## src/rtl/multi_button_debouncer.sv

```systemverilog
// multi_button_debouncer: per-channel 2FF sync, stability debounce, press/release/auto-repeat pulses.
// Ports: clk, rst_n (sync, active-low), buttons_in -> level_out, press/release/repeat_pulse, any_pressed.
module multi_button_debouncer #(
  parameter int CHANNELS      = 4,
  parameter int STABLE_CYCLES = 3,
  parameter int HOLD_CYCLES   = 50,
  parameter int REPEAT_CYCLES = 10,
  parameter bit REPEAT_EN     = 1'b1
) (
  input  logic                clk,
  input  logic                rst_n,
  input  logic [CHANNELS-1:0] buttons_in,
  output logic [CHANNELS-1:0] level_out,
  output logic [CHANNELS-1:0] press_pulse,
  output logic [CHANNELS-1:0] release_pulse,
  output logic [CHANNELS-1:0] repeat_pulse,
  output logic                any_pressed
);

  localparam int SW = $clog2(STABLE_CYCLES + 1);
  localparam int MC = (HOLD_CYCLES > REPEAT_CYCLES) ?
                      HOLD_CYCLES : REPEAT_CYCLES;
  localparam int HW = $clog2(MC + 1);

  localparam logic [SW-1:0] STAB_LAST = SW'(STABLE_CYCLES - 1);
  localparam logic [HW-1:0] HOLD_LAST = HW'(HOLD_CYCLES - 1);
  localparam logic [HW-1:0] RPT_LAST  = HW'(REPEAT_CYCLES - 1);

  typedef enum logic [1:0] {
    IDLE = 2'd0,
    HOLD = 2'd1,
    RPT  = 2'd2
  } state_t;

  logic [CHANNELS-1:0] lvl_nxt;

  for (genvar i = 0; i < CHANNELS; i++) begin : g_ch
    logic          s1, s2, lvl;
    logic          lvl_d;
    logic [SW-1:0] stab_q, stab_d;
    state_t        st_q, st_d;
    logic [HW-1:0] hc_q, hc_d;
    logic          rise, fall;
    logic          prs_q, rel_q, rpt_q;
    logic          rpt_d;

    // Count consecutive mismatches; the last one flips the level.
    always_comb begin
      stab_d = '0;
      lvl_d  = lvl;
      if (s2 != lvl) begin
        if (stab_q == STAB_LAST) begin
          lvl_d = ~lvl;
        end else begin
          stab_d = stab_q + 1'b1;
        end
      end
    end

    assign rise       = lvl_d & ~lvl;
    assign fall       = ~lvl_d & lvl;
    assign lvl_nxt[i] = lvl_d;

    always_comb begin
      st_d = st_q;
      hc_d = hc_q;
      unique case (st_q)
        IDLE: begin
          hc_d = '0;
          if (rise) st_d = HOLD;
        end
        HOLD: begin
          if (fall) begin
            st_d = IDLE;
            hc_d = '0;
          end else if (hc_q == HOLD_LAST) begin
            st_d = RPT;
            hc_d = '0;
          end else begin
            hc_d = hc_q + 1'b1;
          end
        end
        RPT: begin
          if (fall) begin
            st_d = IDLE;
            hc_d = '0;
          end else if (hc_q == RPT_LAST) begin
            hc_d = '0;
          end else begin
            hc_d = hc_q + 1'b1;
          end
        end
        default: begin
          st_d = IDLE;
          hc_d = '0;
        end
      endcase
    end

    // A fall wins over a repeat due in the same cycle.
    always_comb begin
      rpt_d = 1'b0;
      if (REPEAT_EN && !fall) begin
        unique case (1'b1)
          (st_q == HOLD): rpt_d = (hc_q == HOLD_LAST);
          (st_q == RPT):  rpt_d = (hc_q == RPT_LAST);
          default:        rpt_d = 1'b0;
        endcase
      end
    end

    always_ff @(posedge clk) begin
      if (!rst_n) begin
        s1     <= 1'b0;
        s2     <= 1'b0;
        lvl    <= 1'b0;
        stab_q <= '0;
        st_q   <= IDLE;
        hc_q   <= '0;
        prs_q  <= 1'b0;
        rel_q  <= 1'b0;
        rpt_q  <= 1'b0;
      end else begin
        s1     <= buttons_in[i];
        s2     <= s1;
        lvl    <= lvl_d;
        stab_q <= stab_d;
        st_q   <= st_d;
        hc_q   <= hc_d;
        prs_q  <= rise;
        rel_q  <= fall;
        rpt_q  <= rpt_d;
      end
    end

    assign level_out[i]     = lvl;
    assign press_pulse[i]   = prs_q;
    assign release_pulse[i] = rel_q;
    assign repeat_pulse[i]  = rpt_q;
  end

  always_ff @(posedge clk) begin
    if (!rst_n) begin
      any_pressed <= 1'b0;
    end else begin
      any_pressed <= |lvl_nxt;
    end
  end

endmodule

```

## config.mk

```make
export PLATFORM = asap7
export DESIGN_NAME = multi_button_debouncer
export DESIGN_NICKNAME = d
export VERILOG_FILES = /design/src/rtl/multi_button_debouncer.sv
export SDC_FILE = /design/constraint.sdc
export NUM_CORES = 1
export LEC_CHECK = 0
export ABC_AREA = 1
export ABC_CLOCK_PERIOD_IN_PS = 300
export BUFFER_PORTS_ARGS = -buffer_cell BUFx2_ASAP7_75t_R
export CORE_ASPECT_RATIO = 1.75
export CORE_MARGIN = 2.5
export CORE_UTILIZATION = 40
export CORNER = TC
export CTS_CLUSTER_SIZE = 30
export DETAILED_ROUTE_END_ITERATION = 10
export PLACE_DENSITY = 0.68
export SETUP_SLACK_MARGIN = 5.0
export SLEW_MARGIN = 20
export SYNTH_ARGS = -nofsm -noshare
export SYNTH_HDL_FRONTEND = slang
export SYNTH_SLANG_ARGS = --single-unit
```

## constraint.sdc

```tcl
# times in ps, capacitances in fF
create_clock -name clk -period 300 [get_ports clk]
set_input_delay 45 -clock clk [delete_from_list [all_inputs] [get_ports clk]]
set_output_delay 45 -clock clk [all_outputs]
set_load 2 [all_outputs]
```

==> flow_summary.json, run 1 <==
{
  "status": "finished clean",
  "fin_crit_sh": 0.802,
  "cts_buffers": 9,
  "worst_slew_pin_slew_ps": 81.0,
  "power_frac_seq": 0.531,
  "synth_warnings": 1,
  "maxCapViolations": 0,
  "syn-instance-count": 378,
  "h-tree-depth": 3,
  "clock_sinks": 65,
  "dr.pass1.iters": 2,
  "clkLatencyLatePin_ps": 61,
  "drive_gt1_frac": 0.310,
  "layout_commonest_cell": "DFFHQNx1",
  "grt_max_degree": 15,
  "clock_power_share": 0.398,
  "fin_util": 0.453,
  "start_util": 0.408,
  "yosysUniqueCellTypes": 30,
  "avgSynthCellArea_sq_um": 0.128,
  "areaGrowthSynthToFinish_pct": 11.1,
  "holdCritPathClass": "in2reg",
  "first_iter_violations": 85,
  "grt-ovfl-total": 0,
  "finalSetupViolCount": 0,
  "final_cell_mix": "DFFHQNx1 (65), NOR2x1 (57), INVx1 (49)",
  "clockBufferDepth": 2,
  "wl_m4_um": 40,
  "syn-num-nets": 384,
  "rsz0062_at_grt": "false",
  "power.density_nw_per_um2": 9400,
  "leakagePower_uw": 0.0491,
  "cts_tree": "done",
  "tns_ps": 0,
  "ir_drop_mv": 2.38,
  "wirelength_um": 664,
  "hpwl_um": 532,
  "critPathLaunchType": "flop",
  "cts_root_buffer": "BUFx4",
  "coreArea_sq_um": 118,
  "cts-resized-gates": 0,
  "route.detailed.drc": 0,
  "yosysSeqAreaShare": 0.393,
  "num-fill-cells": 626,
  "grtUsageTotal": 0.0332,
  "io_buffers": 22,
  "critPathMaxFanout": 6,
  "antenna_cells": 0,
  "grt_pass1_wl_mm": 1.13,
  "sw_frac_of_total": 0.223,
  "placementRows": 53,
  "stdcell_area_sq_um": 53.6,
  "max_freq_mhz": 4160,
  "dieArea_sq_um": 260,
  "synth_area_sq_um": 48.2,
  "worstPathRequired_ps": 255,
  "combPwrFrac": 0.071,
  "crit_type": "reg2out",
  "p_switching_uw": 112,
  "post_drt_wl_per_cell_um": 1.31,
  "finalHoldViolCount": 0,
  "clock_skew_ps": 3.91,
  "cts_setup_buffers": 0,
  "grt_pass1_vias": 2720,
  "reg2reg_depth": 6,
  "dr_wl_m3_um": 361,
  "place_area_sq_um": 51.4,
  "maxSlewViolCount": 0,
  "slew_headroom": 0.747,
  "wl_m2_um": 242,
  "die_x_um": 13.3,
  "ys_ff_latch": 65,
  "postCtsHoldBufs": 4,
  "p_int_uw": 391,
  "ios": 23,
  "die_height_um": 19.5,
  "clkTransAtPathRegs_ps": 21,
  "period_needed_ps": 241,
  "via_count": 2610,
  "hold-path-cell-count": 3,
  "nNetsFinal": 401,
  "cp.arrival_ps": 196,
  "via_per_inst": 5.16,
  "antenna_left": 0,
  "worst_setup_path_end_kind": "output pin",
  "gp_congestion": 0.524
}
[sequential cells by signal, indices dropped and copies added (netlist names), 4 cells and up]
signal and count:
g_ch.hc_q 24, g_ch.st_q 8, g_ch.stab_q 8, g_ch.lvl 4, g_ch.prs_q 4, g_ch.rel_q 4, g_ch.rpt_q 4, g_ch.s1 4
g_ch.s2 4
[power by group through the flow]
stage	Combinational [uW]	Clock, uW	Sequential, uW
final	35.9	200	267
after global routing	37.8	213	267
after CTS	36.2	204	267
after detailed placement	35.2	0	278
after global placement	35.3	0	277
after floorplan	31.5	0	277
[metal layers]
metal	up-vias	GRT usage
M7	-	0
M6	0	0
M5	2	0.0168
M4	21	0.0124
M3	46	0.0718
M2	1358	0.0597
M1	1183	-
[critical path, stage by stage (launching register included)]
cell	delay [ps]
DFFHQNx1	86
INVx5	20
BUFx2	27
[layout make-up]
cell class	instances	area [sq um]	share of cell area
sequential	65	19.0	0.354
timing repair buffer	28	2.07	0.0386
clock buffer	16	1.91	0.0357
inverter	68	3.41	0.0637
multi-input combinational	223	24.1	0.450
tap	106	3.09	0.0577
[per-stage QoR]
stage                     power [uW]  instances  worst slack, ps  hold WS [ps]
final                            503        506             59.3          17.2
after global routing             518        506             49.3          12.6
after CTS                        507        506             54.9          14.7
after detailed placement         313        486             75.6          49.3
after global placement           313        486             79.9          49.1
after floorplan                  309        378             86.1          48.9
[logic make-up (layout without fill, tap and decap cells)]
group / after synthesis / in the layout / share of synthesized area
buffers and inverters: 90 / 112 / 0.107
DFF: 65 / 65 / 0.393
and+or+nand+nor: 164 / 164 / 0.345
xor gates and xnor gates: 14 / 14 / 0.0466
AOI/OAI and AO/OA: 45 / 45 / 0.109
[worst paths after layout]
check	from	end	slack, ps
worst max register to register	g_ch[1].s2	g_ch[1].hc_q[3]	78
worst max-delay path	g_ch[1].lvl	level_out[1]	59
worst min-delay path	buttons_in[2]	g_ch[2].s1	17
worst min register to register	g_ch[1].s1	g_ch[1].s2	48
[cells in the mapped netlist]
cell / number / area [sq um]
DFFHQNx1: 65 / 19.0
NOR2x1: 57 / 4.99
INVx1: 49 / 2.14
AND2x2: 29 / 2.54
NAND2x1: 25 / 2.19
AND3x1: 21 / 1.84
BUFx2: 19 / 1.39
AOI21x1: 14 / 1.63
INVx2: 13 / 0.758
OAI21x1: 12 / 1.40
XOR2x2: 9 / 1.44
AO21x1: 8 / 0.700
NOR3x1: 8 / 1.28
NAND3x1: 7 / 1.12
OA21x2: 7 / 0.714
XNOR2x2: 5 / 0.802
OR4x1: 4 / 0.408
AND3x4: 3 / 0.612
INVx4: 3 / 0.262
NAND3x2: 3 / 0.875
NOR2x2: 3 / 0.437
OR3x1: 3 / 0.262
AOI211x1: 2 / 0.350
INVx3: 2 / 0.146
OA31x2: 2 / 0.437
AND4x1: 1 / 0.102
BUFx3: 1 / 0.0875
BUFx4f: 1 / 0.117
BUFx6f: 1 / 0.146
INVx5: 1 / 0.102
(Power assumes the default switching activity.)
==> run 2, diff against run 1 <==
--- a/config.mk
+++ b/config.mk
@@ -6,7 +6,7 @@
 export NUM_CORES = 1
 export LEC_CHECK = 0
 export ABC_AREA = 1
-export ABC_CLOCK_PERIOD_IN_PS = 300
+export ABC_CLOCK_PERIOD_IN_PS = 210
 export BUFFER_PORTS_ARGS = -buffer_cell BUFx2_ASAP7_75t_R
 export CORE_ASPECT_RATIO = 1.75
 export CORE_MARGIN = 2.5
@@ -14,7 +14,7 @@
 export CORNER = TC
 export CTS_CLUSTER_SIZE = 30
 export DETAILED_ROUTE_END_ITERATION = 10
-export PLACE_DENSITY = 0.68
+export PLACE_DENSITY = 0.7
 export SETUP_SLACK_MARGIN = 5.0
 export SLEW_MARGIN = 20
 export SYNTH_ARGS = -nofsm -noshare
==> constraint.sdc (replaced) <==
# times in ps, capacitances in fF
create_clock -name clk -period 210 [get_ports clk]
set_input_delay 31.5 -clock clk [delete_from_list [all_inputs] [get_ports clk]]
set_output_delay 31.5 -clock clk [all_outputs]
set_load 2 [all_outputs]
==> run 2 against run 1 <==
Die area unchanged. Largest power group unchanged. Critical path depth increased by 1. Clock power increased by 20%. Largest cell class unchanged. Setup slack got worse by 56 ps.
==> flow_summary.json, run 2 (synthesis results as in run 1) <==
{
  "cp_cell_sequence": "INVx3 -> BUFx6f -> BUFx6f",
  "via_count": 2914,
  "seqCellArea_sq_um": 19.0,
  "p_int_uw": 518,
  "h-tree-depth": 3,
  "wl_m2_um": 263,
  "p_switching_uw": 169,
  "die_height_um": 19.5,
  "critPathLaunchType": "flop",
  "via_per_inst": 5.19,
  "combPwrFrac": 0.099,
  "grt_pass1_vias": 2923,
  "maxCapViolations": 0,
  "period_needed_ps": 207,
  "wl_m4_um": 50,
  "clockBufferDepth": 2,
  "worst_slew_pin_slew_ps": 57.4,
  "cts_buffers": 9,
  "critical-path-max-stage-delay_ps": 64,
  "clkTransAtPathRegs_ps": 22,
  "grt-ovfl-total": 0,
  "grt_max_degree": 15,
  "finalSetupViolCount": 0,
  "grt_pass1_wl_mm": 1.22,
  "ir_drop_mv": 2.86,
  "place_inst": 518,
  "nNetsFinal": 458,
  "clock_power_share": 0.349,
  "grtUsageTotal": 0.0355,
  "critPathMaxFanout": 4,
  "reg_top3": "g_ch.hc_q (24), g_ch.st_q (8), g_ch.stab_q (8)",
  "status": "finished clean",
  "crit_slowest_cell": "DFFHQNx1",
  "dr.pass1.iters": 2,
  "final_cell_mix": "DFFHQNx1 (65), NOR2x1 (56), BUFx3 (51)",
  "wirelength_um": 734,
  "die_x_um": 13.3,
  "path_buf_inv": 3,
  "clock_skew_ps": 4.34,
  "antenna_cells": 0,
  "drive_gt1_frac": 0.414,
  "finalHoldViolCount": 0,
  "maxSlewViolCount": 0,
  "largest_register": "g_ch.hc_q",
  "max_freq_mhz": 4840,
  "place_area_sq_um": 54.3,
  "io_buffers": 22,
  "num-fill-cells": 616,
  "power_frac_seq": 0.552,
  "multiInputGateArea_sq_um": 24.4,
  "leakagePower_uw": 0.0614,
  "slew_headroom": 0.821,
  "first_iter_violations": 63,
  "route.detailed.drc": 0,
  "clkLatencyLatePin_ps": 62,
  "power.density_nw_per_um2": 11700,
  "holdCritPathClass": "in2reg",
  "fin_crit_sh": 0.984,
  "clock_sinks": 65,
  "crit_type": "reg2out",
  "layoutNonFillerInstCount": 562,
  "cp.arrival_ps": 175,
  "hpwl_um": 565,
  "largest_reg_flops": 24,
  "crit_family": "flip-flops",
  "worst_setup_path_end_kind": "output pin",
  "cts_root_buffer": "BUFx4",
  "coreArea_sq_um": 118,
  "start_util": 0.408,
  "gp_congestion": 0.525,
  "placementRows": 53,
  "antenna_left": 0,
  "crit_top_cell": "BUFx6f",
  "dieArea_sq_um": 260,
  "stdcell_area_sq_um": 58.9,
  "post_drt_wl_per_cell_um": 1.31,
  "layout_commonest_cell": "DFFHQNx1",
  "cts_tree": "done",
  "worstPathRequired_ps": 179,
  "rsz0062_at_grt": "true",
  "dr_wl_m3_um": 398,
  "areaGrowthSynthToFinish_pct": 22.1,
  "sw_frac_of_total": 0.245,
  "ios": 23
}
-- run 2: cell types whose count changed in the layout (fill, tap and decap cells not counted), sizes merged --
cell,delta
BUF,+54
INV,+2
-- run 2: power by group through the flow --
stage | sequential [uW] | combinational, uW | clock, uW
after floorplan | 396 | 45.0 | 0
after detailed placement | 395 | 59.6 | 0
after CTS | 380 | 61.5 | 243
after global routing | 380 | 71.6 | 254
final | 380 | 67.9 | 240
after global placement | 395 | 59.5 | 0
-- run 2: repair_timing --
item	CTS	global route
pin swaps	2	24
hold buffers	4	4
setup buffers	7	14
hold endpoints to repair	4	4
endpoints found under the setup margin	15	27
gates resized for setup	7	14
-- run 2: area by class of cell --
| class | instances | area share |
|---|---|---|
| Tap cell | 106 | 0.0525 |
| Clock inverter | 2 | 0.00248 |
| Multi-Input combinational cell | 223 | 0.414 |
| Sequential cell | 65 | 0.322 |
| Clock buffer | 13 | 0.0228 |
| Timing Repair Buffer | 85 | 0.127 |
| Inverter | 68 | 0.0594 |
-- run 2: path summary, 6_finish.rpt --
kind                                      start  depth (start not counted)         endpoint  slack, ps
worst max-delay path                g_ch[3].lvl                          3     level_out[3]          3
worst min-delay path                      rst_n                          3    g_ch[3].rel_q         15
worst max register to register  g_ch[0].hc_q[1]                          7  g_ch[0].hc_q[1]          5
worst min register to register       g_ch[1].s1                          1       g_ch[1].s2         48
-- run 2: worst reg2reg max path, stage delays in order (launching register included) --
cell	delay (ps)
DFFHQNx1	66
INVx2	12
NOR2x1	15
AND3x4	32
INVx3	9
AND2x4	18
OAI21x1	29
NOR2x1	20
-- run 2: metrics by stage --
stage | TNS, ps | hold WS, ps | total power, uW | utilization | setup slack [ps]
global route | -4.60 | 13.5 | 706 | 0.498 | -3.14
CTS | -4.44 | 1.04 | 685 | 0.481 | -3.08
detailed placement | 0 | 49.2 | 454 | 0.460 | 1.69
finish | 0 | 15.3 | 687 | 0.498 | 3.44
floorplan | -26.2 | 37.5 | 441 | - | -2.63
global placement | 0 | 49.0 | 454 | 0.460 | 5.38
-- run 2: metal layers --
layer  GRT usage  part of all wire
M5        0.0173             0.029
M3        0.0753              0.54
M6             0                 0
M7             0                 0
M4        0.0136             0.068
M2        0.0658              0.36
==> run 3, diff against run 2 <==
--- a/config.mk
+++ b/config.mk
@@ -7,11 +7,12 @@
 export LEC_CHECK = 0
 export ABC_AREA = 1
 export ABC_CLOCK_PERIOD_IN_PS = 210
-export BUFFER_PORTS_ARGS = -buffer_cell BUFx2_ASAP7_75t_R
+export BUFFER_PORTS_ARGS = -buffer_cell BUFx4_ASAP7_75t_R
 export CORE_ASPECT_RATIO = 1.75
 export CORE_MARGIN = 2.5
 export CORE_UTILIZATION = 40
 export CORNER = TC
+export CTS_BUF_LIST = BUFx2_ASAP7_75t_R
 export CTS_CLUSTER_SIZE = 30
 export DETAILED_ROUTE_END_ITERATION = 10
 export PLACE_DENSITY = 0.7
==> run 3 against run 2 <==
Cell count rose by 2.1%. Worst hold slack improved by 7.1 ps. Global-route usage barely moved. Non-clock buffer count rose by 13. Clock power fell by 27%. First-iteration DRC count fell by 83%. Largest cell class unchanged.
==> flow_summary.json, run 3 (synthesis results as in run 1) <==
{
  "power.density_nw_per_um2": 10300,
  "period_needed_ps": 208,
  "gp_congestion": 0.531,
  "fin_crit_sh": 0.992,
  "max_freq_mhz": 4800,
  "slew_headroom": 0.805,
  "grt_pass1_wl_mm": 1.25,
  "grt-ovfl-total": 0,
  "route.detailed.drc": 0,
  "maxCapViolations": 0,
  "clock_sinks": 65,
  "io_buffers": 22,
  "worstPathRequired_ps": 258,
  "hpwl_um": 572,
  "antenna_left": 0,
  "num-fill-cells": 613,
  "areaGrowthSynthToFinish_pct": 25.2,
  "reg_top3": "g_ch.hc_q (24), g_ch.st_q (8), g_ch.stab_q (8)",
  "ios": 23,
  "crit_type": "reg2reg",
  "largest_reg_flops": 24,
  "layoutNonFillerInstCount": 574,
  "worst_slew_pin_slew_ps": 62.2,
  "via_count": 2935,
  "die_height_um": 19.5,
  "coreArea_sq_um": 118,
  "critPathLaunchType": "flop",
  "clock_skew_ps": 5.47,
  "drive_gt1_frac": 0.434,
  "placementRows": 53,
  "clockBufferDepth": 2,
  "via_per_inst": 5.11,
  "nNetsFinal": 471,
  "critical-path-max-stage-delay_ps": 69,
  "place_inst": 520,
  "worst_setup_path_end_kind": "flop",
  "maxSlewViolCount": 0,
  "ir_drop_mv": 2.54,
  "dieArea_sq_um": 260,
  "h-tree-depth": 3,
  "cts_tree": "done",
  "die_x_um": 13.3,
  "hp-start": "rst_n",
  "leakagePower_uw": 0.0657,
  "rsz0062_at_grt": "true",
  "grtUsageTotal": 0.0359,
  "largest_register": "g_ch.hc_q",
  "dr.pass1.iters": 3,
  "total_power_uw": 624,
  "wirelength_um": 732,
  "first_iter_violations": 11,
  "start_util": 0.408,
  "final_cell_mix": "DFFHQNx1 (65), BUFx3 (61), NOR2x1 (56)",
  "finalHoldViolCount": 0,
  "cp-startpoint": "g_ch[0].stab_q[1]",
  "status": "finished clean",
  "r2r-start": "g_ch[0].stab_q[1]",
  "path_buf_inv": 2,
  "cp.arrival_ps": 256,
  "post_drt_wl_per_cell_um": 1.28,
  "finalSetupViolCount": 0,
  "grt_pass1_vias": 3038,
  "cts_buffers": 9,
  "cts_root_buffer": "BUFx2",
  "clkLatencyLatePin_ps": 63,
  "holdCritPathClass": "in2reg",
  "crit_slowest_cell": "DFFHQNx1",
  "clkTransAtPathRegs_ps": 33,
  "wl_m4_um": 54,
  "dr_wl_m3_um": 394,
  "layout_commonest_cell": "DFFHQNx1",
  "tns_ps": 0,
  "cp_cell_sequence": "INVx4 -> NAND3x2 -> BUFx3 -> NAND2x2 -> OR4x1 -> AOI21x1",
  "crit_family": "simple AND/OR/NAND/NOR gates",
  "wl_m2_um": 266,
  "antenna_cells": 0,
  "critPathMaxFanout": 4,
  "hold_ws_ps": 22.4,
  "fin_util": 0.511,
  "grt_max_degree": 15
}
[run 3: layer usage]
| metal | part of all wire | GRT usage | up-vias |
|---|---|---|---|
| M6 | 0 | 0 | 0 |
| M2 | 0.36 | 0.0654 | 1525 |
| M3 | 0.54 | 0.0790 | 69 |
| M4 | 0.074 | 0.0160 | 21 |
| M1 | - | - | 1320 |
| M7 | 0 | 0 | - |
| M5 | 0.022 | 0.0127 | 0 |
[run 3: worst paths after layout]
check                                        to  slack [ps]  depth (start not counted)
worst max-delay path            g_ch[0].st_q[0]           2                          6
worst min-delay path              g_ch[3].rel_q          22                          3
worst max register to register  g_ch[0].st_q[0]           2                          6
worst min register to register       g_ch[3].s2          44                          1
[run 3: repair_timing]
item / 4_1_cts / 5_1_grt
resized for setup: 14 / 13
setup endpoints to repair: 24 / 31
hold buffers: 4 / 5
hold endpoints to repair: 4 / 5
pin swaps: 13 / 26
setup buffers: 18 / 13
[run 3: stage by stage]
stage                     area (sq um)  setup WS [ps]
after floorplan                   48.2          -2.63
after global placement            55.1           3.24
after detailed placement          55.1          0.825
after CTS                         58.4          -1.71
after global routing              60.4          -7.83
final                             60.4           1.65
[run 3: power breakdown]
group | leakage [uW] | switching, uW | internal, uW | total, uW
Combinational | 0.0505 | 34.4 | 35.6 | 70.0
Clock | 0.000921 | 125 | 50.0 | 175
Sequential | 0.0143 | 6.41 | 372 | 379
[run 3: final cells by class]
| cell class | instances | area (sq um) | area share |
|---|---|---|---|
| tap | 106 | 3.09 | 0.0512 |
| timing repair buffer | 98 | 9.29 | 0.154 |
| clock inverter | 5 | 0.321 | 0.00531 |
| inverter | 68 | 3.47 | 0.0574 |
| multi-input combinational | 223 | 24.6 | 0.408 |
| clock buffer | 9 | 0.656 | 0.0109 |
| sequential | 65 | 19.0 | 0.314 |
[run 3: worst register-to-register path, stage by stage (launching register included)]
cell and delay, ps:
DFFHQNx1 69, INVx4 13, NAND3x2 23, BUFx3 25, NAND2x2 10, OR4x1 41, AOI21x1 13
